**src/rtl/ped_crossing_pkg.sv**
```systemverilog
`default_nettype none
// ============================================================================
//  Module      : ped_crossing_pkg
//  Description : Shared types and default constants for the pedestrian
//                crossing controller (FSM state encoding, default timings).
//  Revision    : 1.0  initial release
// ============================================================================
package ped_crossing_pkg;

  // Width of the crossing FSM state register
  localparam int STATE_W = 2;

  // Default timing parameters (in clock cycles)
  localparam int DEF_DEBOUNCE_CYCLES = 4;
  localparam int DEF_WALK_CYCLES     = 8;
  localparam int DEF_FLASH_CYCLES    = 6;
  localparam int DEF_CNT_W           = 4;

  // Crossing FSM states
  typedef enum logic [STATE_W-1:0] {
    ST_IDLE  = 2'd0,
    ST_REQ   = 2'd1,
    ST_WALK  = 2'd2,
    ST_CLEAR = 2'd3
  } state_e;

endpackage : ped_crossing_pkg
`default_nettype wire

```
**src/rtl/ped_debounce.sv**
```systemverilog
`default_nettype none
// ============================================================================
//  Module      : ped_debounce
//  Description : Two-flop synchronizer for the raw push-button followed by a
//                saturating debounce counter. Emits one registered single-cycle
//                press pulse per accepted (long enough) press.
//  Revision    : 1.0  initial release
// ============================================================================
module ped_debounce
  import ped_crossing_pkg::*;
#(
  parameter int DEBOUNCE_CYCLES = DEF_DEBOUNCE_CYCLES,
  parameter int CNT_W           = DEF_CNT_W
) (
  input  logic CLK,
  input  logic RST,
  input  logic btn_i,
  output logic press_o
);

  localparam logic [CNT_W-1:0] C_DEB    = CNT_W'(DEBOUNCE_CYCLES);
  localparam logic [CNT_W-1:0] C_DEB_M1 = CNT_W'(DEBOUNCE_CYCLES - 1);

  logic             meta_q;
  logic             sync_q;
  logic [CNT_W-1:0] cnt_q;
  logic [CNT_W-1:0] cnt_d;
  logic             press_q;
  logic             press_d;

  // Count consecutive synchronized-high cycles, saturating at the threshold;
  // the pulse fires on the single transition into the threshold value.
  always_comb begin
    cnt_d   = cnt_q;
    press_d = 1'b0;
    if (!sync_q) begin
      cnt_d = '0;
    end else if (cnt_q != C_DEB) begin
      cnt_d = cnt_q + CNT_W'(1);
    end
    press_d = sync_q && (cnt_q == C_DEB_M1);
  end

  // Synchronizer, counter and pulse registers
  always_ff @(posedge CLK or posedge RST) begin
    if (RST) begin
      meta_q  <= 1'b0;
      sync_q  <= 1'b0;
      cnt_q   <= '0;
      press_q <= 1'b0;
    end else begin
      meta_q  <= btn_i;
      sync_q  <= meta_q;
      cnt_q   <= cnt_d;
      press_q <= press_d;
    end
  end

  assign press_o = press_q;

endmodule : ped_debounce
`default_nettype wire

```
**src/rtl/ped_crossing_ctrl.sv**
```systemverilog
`default_nettype none
// ============================================================================
//  Module      : ped_crossing_ctrl
//  Description : Pedestrian endpoint of the stoplight Ped/Sig interface.
//                Debounces the push-button, raises the crossing request,
//                and sequences Walk / flashing Don't-Walk lamps with a
//                countdown. Illegal stoplight signals latch a sticky fault
//                that holds the crossing in a safe Don't-Walk state.
//  Revision    : 1.0  initial release
// ============================================================================
module ped_crossing_ctrl
  import ped_crossing_pkg::*;
#(
  parameter int DEBOUNCE_CYCLES = DEF_DEBOUNCE_CYCLES,
  parameter int WALK_CYCLES     = DEF_WALK_CYCLES,
  parameter int FLASH_CYCLES    = DEF_FLASH_CYCLES,
  parameter int CNT_W           = DEF_CNT_W
) (
  input  logic             CLK,
  input  logic             RST,
  input  logic             Btn,
  input  logic             SigG,
  input  logic             SigY,
  input  logic             SigR,
  output logic             Ped,
  output logic             Walk,
  output logic             DontWalk,
  output logic             Flash,
  output logic             Waiting,
  output logic [CNT_W-1:0] Count,
  output logic             Fault
);

  localparam logic [CNT_W-1:0] C_WALK  = CNT_W'(WALK_CYCLES);
  localparam logic [CNT_W-1:0] C_FLASH = CNT_W'(FLASH_CYCLES);
  localparam logic [CNT_W-1:0] C_ONE   = CNT_W'(1);

  logic             press;
  logic             sig_illegal;

  state_e           state_q;
  state_e           state_d;
  logic [CNT_W-1:0] cnt_q;
  logic [CNT_W-1:0] cnt_d;
  logic             pending_q;
  logic             pending_d;
  logic             fault_q;
  logic             fault_d;

  logic             ped_d;
  logic             walk_d;
  logic             dontwalk_d;
  logic             flash_d;
  logic             waiting_d;
  logic [CNT_W-1:0] count_d;

  ped_debounce #(
    .DEBOUNCE_CYCLES (DEBOUNCE_CYCLES),
    .CNT_W           (CNT_W)
  ) u_deb (
    .CLK     (CLK),
    .RST     (RST),
    .btn_i   (Btn),
    .press_o (press)
  );

  // Legal vehicle signalling means exactly one of G/Y/R is high
  assign sig_illegal = !(SigG ^ SigY ^ SigR) || (SigG && SigY && SigR);

  // State register: FSM state, countdown, pending request and sticky fault
  always_ff @(posedge CLK or posedge RST) begin
    if (RST) begin
      state_q   <= ST_IDLE;
      cnt_q     <= '0;
      pending_q <= 1'b0;
      fault_q   <= 1'b0;
    end else begin
      state_q   <= state_d;
      cnt_q     <= cnt_d;
      pending_q <= pending_d;
      fault_q   <= fault_d;
    end
  end

  // Next-state logic; a fault (old or new) overrides every other transition
  always_comb begin
    state_d   = state_q;
    cnt_d     = cnt_q;
    pending_d = pending_q;
    fault_d   = fault_q || sig_illegal;

    if (fault_d) begin
      state_d   = ST_IDLE;
      cnt_d     = '0;
      pending_d = 1'b0;
    end else begin
      case (state_q)
        ST_IDLE: begin
          if (press) begin
            state_d   = ST_REQ;
            pending_d = 1'b0;
          end
        end
        ST_REQ: begin
          // Presses here are redundant: the request is already up
          if (SigR) begin
            state_d = ST_WALK;
            cnt_d   = C_WALK;
          end
        end
        ST_WALK: begin
          if (press) begin
            pending_d = 1'b1;
          end
          // Abort (red withdrawn) wins over normal countdown expiry
          if (!SigR || (cnt_q == C_ONE)) begin
            state_d = ST_CLEAR;
            cnt_d   = C_FLASH;
          end else begin
            cnt_d = cnt_q - C_ONE;
          end
        end
        ST_CLEAR: begin
          if (press) begin
            pending_d = 1'b1;
          end
          if (cnt_q == C_ONE) begin
            cnt_d = '0;
            // A press arriving on the final clearance cycle is not dropped
            if (pending_q || press) begin
              state_d   = ST_REQ;
              pending_d = 1'b0;
            end else begin
              state_d = ST_IDLE;
            end
          end else begin
            cnt_d = cnt_q - C_ONE;
          end
        end
        default: begin
          state_d = ST_IDLE;
          cnt_d   = '0;
        end
      endcase
    end
  end

  // Output decode from the upcoming state so that every lamp is registered
  always_comb begin
    ped_d      = 1'b0;
    walk_d     = 1'b0;
    dontwalk_d = 1'b1;
    flash_d    = 1'b0;
    waiting_d  = pending_d;
    count_d    = '0;
    case (state_d)
      ST_REQ: begin
        ped_d     = 1'b1;
        waiting_d = 1'b1;
      end
      ST_WALK: begin
        walk_d     = 1'b1;
        dontwalk_d = 1'b0;
        count_d    = cnt_d;
      end
      ST_CLEAR: begin
        // Blink starts lit on entry and toggles every cycle afterwards
        flash_d = (state_q == ST_CLEAR) ? !Flash : 1'b1;
      end
      default: begin
        ped_d = 1'b0;
      end
    endcase
  end

  // Output registers
  always_ff @(posedge CLK or posedge RST) begin
    if (RST) begin
      Ped      <= 1'b0;
      Walk     <= 1'b0;
      DontWalk <= 1'b1;
      Flash    <= 1'b0;
      Waiting  <= 1'b0;
      Count    <= '0;
    end else begin
      Ped      <= ped_d;
      Walk     <= walk_d;
      DontWalk <= dontwalk_d;
      Flash    <= flash_d;
      Waiting  <= waiting_d;
      Count    <= count_d;
    end
  end

  assign Fault = fault_q;

endmodule : ped_crossing_ctrl
`default_nettype wire

```
**config.mk**
```make
export PLATFORM = ihp-sg13g2
export DESIGN_NAME = ped_crossing_ctrl
export DESIGN_NICKNAME = d
export VERILOG_FILES = /design/src/rtl/ped_crossing_pkg.sv /design/src/rtl/ped_debounce.sv /design/src/rtl/ped_crossing_ctrl.sv
export SDC_FILE = /design/constraint.sdc
export NUM_CORES = 1
export LEC_CHECK = 0
export BUFFER_PORTS_ARGS = -buffer_cell sg13g2_buf_2
export CAP_MARGIN = 20
export CORE_AREA = 22 22 85 88
export CTS_BUF_LIST = sg13g2_buf_8
export DETAILED_ROUTE_END_ITERATION = 12
export DIE_AREA = 0 0 107 110
export PLACE_DENSITY = 0.77
export SYNTH_ARGS = -nofsm -noshare
export SYNTH_HDL_FRONTEND = slang
export SYNTH_HIERARCHICAL = 1
export SYNTH_SLANG_ARGS = --single-unit
```
**constraint.sdc**
```tcl
create_clock -name CLK -period 0.83 [get_ports CLK]
set_input_delay 0.083 -clock CLK [delete_from_list [all_inputs] [get_ports CLK]]
set_output_delay 0.083 -clock CLK [all_outputs]
set_load 0.01 [all_outputs]
```
# Word-level counts from Yosys, hierarchy flattened

Index checks and enable logic that the tools add are counted.

Muxes and demuxes: 27
Add/subtract/negate cells: 2
Multiply operators: 0
Bitwise gates (word level): 2
Reduce and logical (&&, ||, !) cells: 11
Div/mod/pow operators: 0
Eq/ne operators: 10
Magnitude comparators: 0
Shift operators: 0

Operator list:

| cell                                                                    | number |
|---|---|
| 4-bit two-way mux                                                       | 7 |
| 1-bit two-way mux                                                       | 12 |
| 4-bit one-hot mux with 3 select lines                                   | 1 |
| 2-bit two-way mux                                                       | 5 |
| 2-bit == test, second input constant                                    | 4 |
| 2-bit one-hot mux with 4 select lines                                   | 1 |
| 4-bit by 1-bit adder with 4-bit output, second input constant           | 1 |
| 2-bit by 1-bit == test with 1-bit output, second input constant         | 2 |
| 4-bit by 1-bit == test with 1-bit output, second input constant         | 1 |
| 4-bit by 2-bit == test with 1-bit output, second input constant         | 1 |
| 1-bit logical OR                                                        | 4 |
| 4-bit by 3-bit inequality test with 1-bit output, second input constant | 1 |
| 4-bit by 1-bit subtractor with 4-bit output, second input constant      | 1 |
| 1-bit logical AND                                                       | 3 |
| 1-bit zero test                                                         | 3 |
| 1-bit one-hot mux with 3 select lines                                   | 1 |
| 2-bit zero test                                                         | 1 |
| 2-bit inequality test, second input constant                            | 1 |
| 1-bit bitwise XOR                                                       | 2 |

Input port bits: 6
Memory bits (read-only): 0
Bits in writable memories: 0
Latch bits: 0
Word-level logic and storage cells: 66
Flip-flop bits (word level): 24
Output and inout port bits: 10
Memories kept: 0

# Longest topological paths before layout

Gate-level depths: netlist of run 1.

Depth after elaboration: 8
Mapped depth: 7
Mapped depth without buffers: 5

# Cells and area by module

Netlist of run 1, hierarchy kept.

Modules (own cells, without submodules):

| module            | seq. area each (µm²) | cells each | area an instance (µm²) | times used |
|---|---|---|---|---|
| ped_crossing_ctrl | 832.8                | 85         | 1502.3                 | 1 |
| ped_debounce      | 342.9                | 21         | 469.9                  | 1 |

# Worst setup path before layout of run 1

Ideal clock, no wire load.

Kind: register -> register
From: reg state_q[1]
To: reg Count[3]
Setup slack: -0.068 ns
Path buffers: 1
Stages on the path, launching flop included: 7
Clock period less this slack: 0.898 ns
Setup time: 0.124 ns
Data arrival time: 0.774 ns
Data required time: 0.706 ns
Path through: dfrbpq_1 > buf_8 > inv_2 > nor4_1 > xnor2_1 > a21oi_1 > nor2_1

Word-level cells in the longest chain between the ends: 5
Elaborated cells between the ends (all ways): 14
Classes of those cells: eq/ne: 4; mux: 9; reduce/logical: 1

Ends and longest elaborated chain:

| element                               | RTL line                 | RTL |
|---|---|---|
| start, declared                       | ped_crossing_ctrl.sv:41  | `state_e state_q;` |
| start signal, assigned                | ped_crossing_ctrl.sv:78  | `state_q <= state_d;` |
| 2-bit == test (tied with other cells) | ped_crossing_ctrl.sv:97  | `case (state_q)` |
| 2-bit one-hot mux with 4 select lines | ped_crossing_ctrl.sv:97  |  |
| 2-bit two-way mux                     | ped_crossing_ctrl.sv:92  | `if (fault_d) begin` |
| 2-bit == test                         | ped_crossing_ctrl.sv:156 | `case (state_d)` |
| 4-bit two-way mux (*)                 | ped_crossing_ctrl.sv:156 |  |
| via count_d[3]                        | ped_crossing_ctrl.sv:55  | `logic [CNT_W-1:0] count_d;` |
| end signal, assigned                  | ped_crossing_ctrl.sv:191 | `Count <= count_d;` |
| end, declared                         | ped_crossing_ctrl.sv:30  | `output logic [CNT_W-1:0] Count,` |

The timed path passes the listed nets; every way through them passes the cells marked *.
A chain may end at the register's enable or synchronous reset.

# Final worst setup path of run 1

From: reg state_q[1]
To: reg Count[0]

The elaborated chain is that of the path after synthesis.

==> metrics, run 1 <==
Hold EP u_deb/meta_q; diode count 0; Iteration-0 DRC Markers 44; Post-Syn Nets 112; pin count of the biggest net entering global routing 9; Die Ht 110 um; placed insts 145; DP HPWL 2.69 mm; Multi-input gate area 684 sq um; Critical R2R Launch state_q[1]; Final Hold Fails 0; cell leakage power 109 nW; Pwr Total 2.41 mW; Setup CP Type flop to flop; GRT overflow 0; total number of vias 914; drt first pass iters 4; Max-Slew Margin vs Limit 91.9%; setup slack, reg-to-reg -0.20 ns; fin. max-slew vios 0; origin of the worst min-delay path Btn; number of antenna violations at the first check in global routing 0; slew at the pin closest to its max-slew limit 0.203 ns; synth warn 4; core area 0.00404 sq mm; Worst-path clk slew 0.03 ns; Slowest Stage Delay on Critical Path 0.23 ns; Top FF cell, synth dfrbpq_1; synthesis-stage register bit count 24; IO Port Bufs 15; Post-Syn Area 0.00197 sq mm; Die Width 107 um; Yosys top cell area share 59.6%; PwrDens 951 mW/mm^2; critical path's slowest cell dfrbpq_1; Remaining DRCs 0; Worst setup EP type flop; Clock Path Buffers 2; skew final 0.00146 ns; hold path cells 1; Synth cell types 25; post-route setup slack -0.198 ns; Antenna Nets Post-Route 0; largest cells by area after synthesis dfrbpq_1, nor2_1, buf_8, inv_1, a21oi_1; FF-to-FF End Count[0]; max-fanout violation count 0; Root Buffer buf_8; Area Overhead vs Synth 28.6%; Tmin final 1.03 ns; Avg WL per Cell 23.1 um; TritonCTS clock tree built; tightest hold margin 0.0292 ns; outcome finished, violations left; Nets 166; Sink Count 24; Finished Layout Cells 161; MaxCap Viol Count 0; FMAX 0.973 GHz; Initial Util 48.8%; fraction of layout cells with a size suffix above 1 27.3%; Tapcell Cnt 0; Mapped Cells 106; vias in the first global route 887; Critical Path RT 0.85 ns; # IOs 16; latest clock arrival within the worst-skew pair 0.14 ns; CP Max Fanout 5; register area 0.00118 sq mm; gp weighted congestion 0.469; sequential element share of the synthesized area 59.6%; Synth area leader dfrbpq_1; global-route wire length before repair 5.80 mm; Final setup viols 16; total CTS buffers 5; Rows 17; R2R cell count 7; CP Cell Sequence and2_2, nand4_1, nand3_1, buf_1, nand3b_1, buf_4, nor2_2; pre-CTS setup slack -0.158 ns; H-tree levels 2; WL final 3.72 mm; Die Area 0.0118 sq mm; Fill cells 206; final core utilization 62.8%; period utilization 124%; GRT Total Usage 4.70%; RSZ-0062 raised after global routing yes; failing checks setup timing; Mapped Avg Cell Area 18.6 sq um; min-delay worst type input pin to flop; WP data arrival 1.05 ns; CP startpoint kind flop; Max VDD drop 5.53 mV; Vias/cell 5.68
==> worst max path at each step <==
stage               end        from  cells past startpoint  slack [ns]
5_1_grt        Count[2]  state_q[1]                      7       -0.27
4_1_cts         Waiting    cnt_q[3]                      6       -0.15
2_1_floorplan  Count[0]  state_q[0]                      6       -0.06
6_report       Count[0]  state_q[1]                      7       -0.20
3_3_place_gp   Count[2]  state_q[0]                      5       -0.13
3_5_place_dp   cnt_q[3]  state_q[1]                      6       -0.16
==> layout by cell type (no fill, tap or decap), types with 8 or more instances in the layout <==
cell,count
buf_1,27
dfrbpq_1,20
buf_2,19
nor2_1,17
inv_1,12
buf_8,8
==> flip-flops by register name, indices dropped and copies added, names as in the netlist, 2 cells and up <==
signal,flops
Count,4
state_q,2
u_deb/cnt_q,4
cnt_q,4
==> logic make-up (layout without fill, tap and decap cells) <==
logic type,after synthesis,after routing,synth area share (%)
compound gates,16,16,8.55
xor+xnor,5,5,3.68
buf+inv,15,70,7.45
flops,24,24,59.6
simple gates,46,46,20.7
==> report_power, final <==
group	switching [mW]	internal, mW	total [mW]
registers	0.0130	1.58	1.60
clock network	0.289	0.455	0.744
logic	0.0397	0.0321	0.0718
==> Yosys cell counts (all sizes together), types with 3 or more instances <==
library cell,n
nand3b,4
or2,3
buf,4
nor2,19
inv,11
nor2b,5
nand2,4
nand3,3
a21o,3
nor3,3
dfrbpq,24
a21oi,6
o21ai,4
xnor2,3
==> what timing repair did <==
item	CTS	global route
hold buffers	0	0
pin swaps	6	5
setup endpoints to repair	15	15
gates resized for setup	9	8
setup buffers	6	8
==> critical path: cells and delay by family (launching register included) <==
family,cells,cell delay [ns]
buf+inv,2,0.19
flops,1,0.23
simple gates,5,0.50
==> metal layers <==
| layer | vias to the layer above | wire length (um) | GRT usage (%) |
|---|---|---|---|
| Metal1 | 477 | - | - |
| Metal4 | 0 | 182 | 0 |
| Metal2 | 399 | 2210 | 13.7 |
| Metal3 | 38 | 1330 | 5.96 |
| Metal5 | - | 0 | 0 |
==> layout make-up <==
type | instances | area share (%)
sequential | 24 | 46.6
clock buffer | 5 | 4.65
inverter | 11 | 2.65
clock inverter | 3 | 0.644
timing repair buffer | 51 | 18.5
multi-input combinational | 67 | 27.0
==> through the flow <==
stage,cell area [sq um],setup TNS [ns]
after detailed placement,2270,-1.60
after floorplan,1990,-0.384
final,2540,-2.09
after global routing,2540,-3.04
after global placement,2270,-1.26
after CTS,2470,-1.43
No activity file was read; power rests on OpenSTA's default activity.
==> inputs of run 2 (changes only) <==
--- a/config.mk
+++ b/config.mk
@@ -5,13 +5,14 @@
 export SDC_FILE = /design/constraint.sdc
 export NUM_CORES = 1
 export LEC_CHECK = 0
+export ABC_AREA = 1
 export BUFFER_PORTS_ARGS = -buffer_cell sg13g2_buf_2
 export CAP_MARGIN = 20
 export CORE_AREA = 22 22 85 88
-export CTS_BUF_LIST = sg13g2_buf_8
+export CTS_BUF_LIST = sg13g2_buf_4 sg13g2_buf_8
 export DETAILED_ROUTE_END_ITERATION = 12
 export DIE_AREA = 0 0 107 110
-export PLACE_DENSITY = 0.77
+export PLACE_DENSITY = 0.75
 export SYNTH_ARGS = -nofsm -noshare
 export SYNTH_HDL_FRONTEND = slang
 export SYNTH_HIERARCHICAL = 1
==> run 2 against run 1 <==
Against the previous run:
- the flow still finishes with violations (setup timing)
- sequential share of layout area is 4.1 points higher
- die area stayed put
- clock power is 40% lower
- largest cell class unchanged
- register-to-register slack better by 0.11 ns
- routed wire length is 13% lower
- global-route usage is 0.74 points lower
- total power is 14% lower
==> metrics, run 2 <==
GRT overflow 0 (unchanged); skew final 0.00522 ns (+0.00375 ns); placed cell areas 0.00216 sq mm (-4.8%); CP Max Fanout 5 (unchanged); Worst setup EP type flop; Synth area leader dfrbpq_1; global-route wire length before repair 4.91 mm (-15%); FF-to-FF End Count[3]; total number of vias 822 (-10%); slew at the pin closest to its max-slew limit 0.183 ns (-0.0203 ns); synth warn 4 (unchanged); pin count of the biggest net entering global routing 8 (-1); post-synthesis compound-gate area fraction 1.90% (-6.7 points); FMAX 1.09 GHz (+12%); Vias/cell 5.34 (-6.0%); synthesis-stage register bit count 24 (unchanged); Sink Count 24 (unchanged); Post-Syn Nets 120 (+7.1%); largest cells by area after synthesis dfrbpq_1, nand2_1, inv_1, nor2_1, nand3_1; max-fanout violation count 0 (unchanged); Remaining DRCs 0 (unchanged); CP startpoint kind flop; Critical R2R Launch cnt_q[0]; Initial Util 47.2% (-1.6 points); Avg WL per Cell 20.9 um (-9.4%); cell leakage power 120 nW (+9.8%); Root Buffer buf_4; commonest non-fill, non-tap cell in the layout dfrbpq_1; total CTS buffers 5 (unchanged); placed insts 145 (unchanged); GRT Total Usage 3.96% (-0.74 points); Final setup viols 11 (-5); Hold EP cnt_q[0]; core area 0.00404 sq mm (unchanged); post-route setup slack -0.0876 ns (+0.110 ns); H-tree levels 2 (unchanged); Pwr Total 2.08 mW (-14%); number of antenna violations at the first check in global routing 0 (unchanged); WL final 3.22 mm (-13%); xor/xnor share of the synthesized area 0.760% (-2.9 points); Max VDD drop 9.02 mV (+63%); hold path cells 4 (+3); vias in the first global route 842 (-5.1%); origin of the worst min-delay path SigG; RSZ-0062 raised after global routing yes; failing checks setup timing; Die Ht 110 um (unchanged); Worst-path clk slew 0.05 ns (+0.02 ns); Synth cell types 18 (-28%); count leader, synth dfrbpq_1; fin. max-slew vios 0 (unchanged); diode count 0 (unchanged); TritonCTS clock tree built; Antenna Nets Post-Route 0 (unchanged); R2R cell count 8 (+1); Post-Syn Area 0.00191 sq mm (-3.2%); Clock Path Buffers 2 (unchanged); tightest hold margin 0.171 ns (+0.142 ns); min-delay worst type input pin to flop; Finished Layout Cells 154 (-4.3%); main combinational cell family by area after synthesis simple AND/OR/NAND/NOR gates; IO Port Bufs 15 (unchanged); period utilization 111% (-13 points); Rows 17 (unchanged); # IOs 16 (unchanged); Design Area, Final 0.00233 sq mm (-8.2%); Final Hold Fails 0 (unchanged); outcome finished, violations left; PwrDens 893 mW/mm^2 (-6.0%); Largest regs Count (4), cnt_q (4), u_deb/cnt_q (4); setup slack, reg-to-reg -0.09 ns (+0.11 ns); WP data arrival 0.98 ns (-0.07 ns); Mapped Cells 114 (+7.5%); Die Width 107 um (unchanged); Setup CP Type flop to flop; latest clock arrival within the worst-skew pair 0.19 ns (+0.05 ns); Area Overhead vs Synth 22.1%; MaxCap Viol Count 0 (unchanged); most frequent cells in the layout dfrbpq_1, buf_2, inv_1, nand2_1, buf_1; Post-synth top cells dfrbpq_1, nand2_1, inv_1, nor2_1, nand3_1; Tapcell Cnt 0 (unchanged); Nets 162 (-2.4%); pre-CTS setup slack -0.116 ns (+0.0421 ns); sequential element share of the synthesized area 61.6% (+2.0 points); Die Area 0.0118 sq mm (unchanged); mux contribution to synthesized area 0% (unchanged); DP HPWL 2.46 mm (-8.5%); Top FF cell, synth dfrbpq_1; Max-Slew Margin vs Limit 92.7% (+0.81 points); Iteration-0 DRC Markers 67 (+52%); Simple-Gate Fraction of Synth Area 29.8% (+9.1 points); drt first pass iters 5 (+1); gp weighted congestion 0.482 (+2.7%); fraction of layout cells with a size suffix above 1 33.1% (+5.8 points); Mapped Avg Cell Area 16.7 sq um (-10%); Yosys top cell area share 61.6% (+2.0 points); Critical Path RT 0.89 ns (+0.04 ns); Tmin final 0.918 ns (-0.110 ns)
run 2: cells by family (layout without fill, tap and decap cells):
| logic type | count (synthesis) | count (layout) |
|---|---|---|
| xor+xnor | 1 | 1 |
| compound gates | 4 | 4 |
| flops | 24 | 24 |
| simple gates | 66 | 66 |
| buf+inv | 19 | 59 |
run 2: worst max-delay path by stage:
stage / from / slack [ns] / endpoint / cells after the start
2_1_floorplan: state_q[1] / 0.007 / cnt_q[3] / 7
3_3_place_gp: state_q[1] / -0.08 / Count[3] / 8
3_5_place_dp: state_q[1] / -0.12 / Count[3] / 8
4_1_cts: cnt_q[0] / -0.07 / Count[1] / 8
5_1_grt: cnt_q[0] / -0.15 / Count[3] / 8
6_report: cnt_q[0] / -0.09 / Count[3] / 8
run 2: repair_timing:
item / CTS / global route
pin swaps: 4 / 1
endpoints found under the setup margin: 13 / 14
setup buffers: 2 / 1
hold buffers: 1 / 0
hold endpoints to repair: 1 / 0
resized for setup: 11 / 6
run 2: per-stage QoR:
stage | setup TNS, ns | utilization [%]
after floorplan | 0 | -
after global placement | -0.531 | 53.6
after detailed placement | -0.862 | 53.6
after CTS | -0.425 | 57.0
after global routing | -1.49 | 57.7
final | -0.636 | 57.7
run 2: per-layer routing:
layer | vias to the layer above | part of all wire (%) | GRT usage [%] | wire length [um]
Metal2 | 334 | 56 | 10.0 | 1790
Metal1 | 456 | - | - | -
Metal5 | - | 0 | 0 | 0
Metal4 | 0 | 4.9 | 0.123 | 158
Metal3 | 32 | 39 | 6.11 | 1270
run 2: final cells by class:
class                           count  area [sq um]
Sequential cell                    24          1180
Fill cell                         216          1710
Multi-Input combinational cell     71           660
Timing Repair Buffer               35           298
Clock buffer                        5          72.6
Inverter                           19           116
run 2: worst max-delay path: stages, from the launching register on:
cell and delay, ns:
dfrbpq_2 0.20, inv_4 0.03, nor2_2 0.07, nand3_1 0.09, nand2_1 0.06, nand3_1 0.11
inv_1 0.07, nand2_2 0.09, nor2_1 0.08
run 2: report_power, final:
| group | internal [mW] | switching, mW |
|---|---|---|
| logic | 0.0254 | 0.0332 |
| clock network | 0.222 | 0.223 |
| registers | 1.57 | 0.00899 |
| total | 1.82 | 0.265 |
==> inputs of run 3 (changes only) <==
--- a/config.mk
+++ b/config.mk
@@ -8,11 +8,13 @@
 export ABC_AREA = 1
 export BUFFER_PORTS_ARGS = -buffer_cell sg13g2_buf_2
 export CAP_MARGIN = 20
-export CORE_AREA = 22 22 85 88
+export CELL_PAD_IN_SITES_DETAIL_PLACEMENT = 0
+export CELL_PAD_IN_SITES_GLOBAL_PLACEMENT = 1
+export CORE_MARGIN = 22
+export CORE_UTILIZATION = 41
 export CTS_BUF_LIST = sg13g2_buf_4 sg13g2_buf_8
 export DETAILED_ROUTE_END_ITERATION = 12
-export DIE_AREA = 0 0 107 110
-export PLACE_DENSITY = 0.75
+export PLACE_DENSITY_LB_ADDON = 0.1
 export SYNTH_ARGS = -nofsm -noshare
 export SYNTH_HDL_FRONTEND = slang
 export SYNTH_HIERARCHICAL = 1
==> run 3 against run 2 <==
Against the previous run:
- the flow still finishes with violations (setup timing)
- worst hold slack better by 0.026 ns
- utilization down 2.7 points
- global-route usage down 0.22 points
- critical path depth unchanged
- die area up 7.0%
- register-to-register slack better by 0.03 ns
- via count up 3.4%
- setup slack better by 0.031 ns
- clock power up 2%
- clock-buffer cell count unchanged
- sequential share of layout area down 1.3 points
- critical path type unchanged
- largest power group unchanged
==> metrics, run 3 (synthesis gave the netlist of run 2 again) <==
Max-Slew Margin vs Limit 91.7% (-1.0 points); Tapcell Cnt 0 (unchanged); failing checks setup timing; GRT overflow 0 (unchanged); Sink Count 24 (unchanged); Largest regs Count (4), cnt_q (4), u_deb/cnt_q (4); Final setup viols 11 (unchanged); Clock Path Buffers 2 (unchanged); sequential power share 75.5% (-0.3 points); WL final 3.11 mm (-3.6%); Max VDD drop 16.1 mV (+79%); CP startpoint kind flop; DP HPWL 2.47 mm (+0.28%); diode count 0 (unchanged); Nets 171 (+5.6%); tightest hold margin 0.198 ns (+0.0264 ns); Critical Path RT 0.89 ns (about the same); Antenna Nets Post-Route 0 (unchanged); Die Ht 112 um (+2.0%); Root Buffer buf_4; Final Hold Fails 0 (unchanged); most frequent cells in the layout buf_1, dfrbpq_1, inv_1, buf_2; clock power share 21.6% (+0.2 points); Die Width 112 um (+4.9%); Pwr Total 2.09 mW (+0.36%); FMAX 1.13 GHz (+3.5%); RSZ-0062 raised after global routing yes; post-route setup slack -0.0565 ns (+0.0311 ns); Iteration-0 DRC Markers 31 (-54%); CP Max Fanout 5 (unchanged); GRT Total Usage 3.74% (-0.22 points); Pint 1.82 mW (about the same); Psw 0.272 mW (+2.6%); fraction of layout cells with a size suffix above 1 30.1% (-3.1 points); H-tree levels 2 (unchanged); Worst setup EP type flop; outcome finished, violations left; Sw Ratio 13.0% (+0.28 points); slew at the pin closest to its max-slew limit 0.208 ns (+0.0256 ns); commonest non-fill, non-tap cell in the layout buf_1; drt first pass iters 4 (-1); cell leakage power 134 nW (+13%); IO Port Bufs 15 (unchanged); Area Overhead vs Synth 25.3%; min-delay worst type flop to flop; WP data arrival 0.95 ns (-0.03 ns); MaxCap Viol Count 0 (unchanged); Remaining DRCs 0 (unchanged); max-fanout violation count 0 (unchanged); Worst-path clk slew 0.04 ns (about the same); core area 0.00435 sq mm (+7.6%); Rows 17 (unchanged); # IOs 16 (unchanged); number of antenna violations at the first check in global routing 0 (unchanged); global-route wire length before repair 5.05 mm (+2.8%); Die Area 0.0126 sq mm (+7.0%); Initial Util 43.9% (-3.4 points); Tmin final 0.886 ns (-0.0311 ns); Setup CP Type flop to flop; gp weighted congestion 0.489 (+1.4%); PwrDens 873 mW/mm^2 (-2.2%); fin. max-slew vios 0 (unchanged); total CTS buffers 5 (unchanged); latest clock arrival within the worst-skew pair 0.19 ns (about the same); period utilization 107% (-3.7 points); total number of vias 850 (+3.4%); Avg WL per Cell 19.0 um (-8.9%); vias in the first global route 872 (+3.6%); pin count of the biggest net entering global routing 9 (+1); Vias/cell 5.21 (-2.3%); TritonCTS clock tree built; Comb pwr share 2.8% (about the same); skew final 0.00524 ns (+0.0000287 ns)
run 3: path summary, 6_finish.rpt:
kind	from	to	slack, ns	cells after the start
max	cnt_q[0]	Count[3]	-0.06	8
min	u_deb/meta_q	u_deb/sync_q	0.20	0
max reg2reg	cnt_q[0]	Count[3]	-0.06	8
min reg2reg	u_deb/meta_q	u_deb/sync_q	0.20	0
max in group asynchronous	RST	Count[3]	0.44	3
min in group asynchronous	RST	u_deb/sync_q	0.25	2
run 3: layer usage:
metal   part of all wire, %  wire [um]  global-route usage, %
Metal3                   44       1370                   5.85
Metal5                    0          0                      0
Metal2                   55       1700                   9.58
Metal4                  1.1         35                      0
run 3: power by group through the flow:
stage	clock network [mW]	registers [mW]	logic (mW)
2_1_floorplan	0	1.59	0.0338
3_3_place_gp	0	1.60	0.0541
3_5_place_dp	0	1.60	0.0557
4_1_cts	0.472	1.58	0.0594
5_1_grt	0.507	1.58	0.0660
6_report	0.452	1.58	0.0595
run 3: what timing repair did:
action                                 4_1_cts  5_1_grt
gates resized for setup                      6       11
setup endpoints to repair                   13       15
endpoints found under the hold margin        1        0
setup buffers                                1        2
hold buffers                                 1        0
pin swaps                                    3        3
run 3: critical path: stages, from the launching register on:
cell	delay (ns)
dfrbpq_2	0.21
inv_4	0.03
nor2_2	0.07
nand3_1	0.08
nand2_1	0.05
nand3_1	0.11
inv_1	0.06
nand2_2	0.08
nor2_1	0.07
run 3: final cells by class:
type,count,area (sq um)
Fill cell,245,1960
Sequential cell,24,1180
Multi-Input combinational cell,71,662
Timing Repair Buffer,44,357
Inverter,19,116
Clock buffer,5,72.6
run 3: stage by stage:
step           instances  util [%]  TNS, ns  cell area, sq um  worst slack (ns)
6_report             163      55.0   -0.322              2390           -0.0565
5_1_grt              163      55.0    -1.24              2390            -0.134
4_1_cts              161      53.7   -0.397              2340           -0.0666
3_5_place_dp         154      51.2   -0.673              2230           -0.0854
3_3_place_gp         154      51.2   -0.512              2230           -0.0786
2_1_floorplan        114         -        0              1910           0.00689
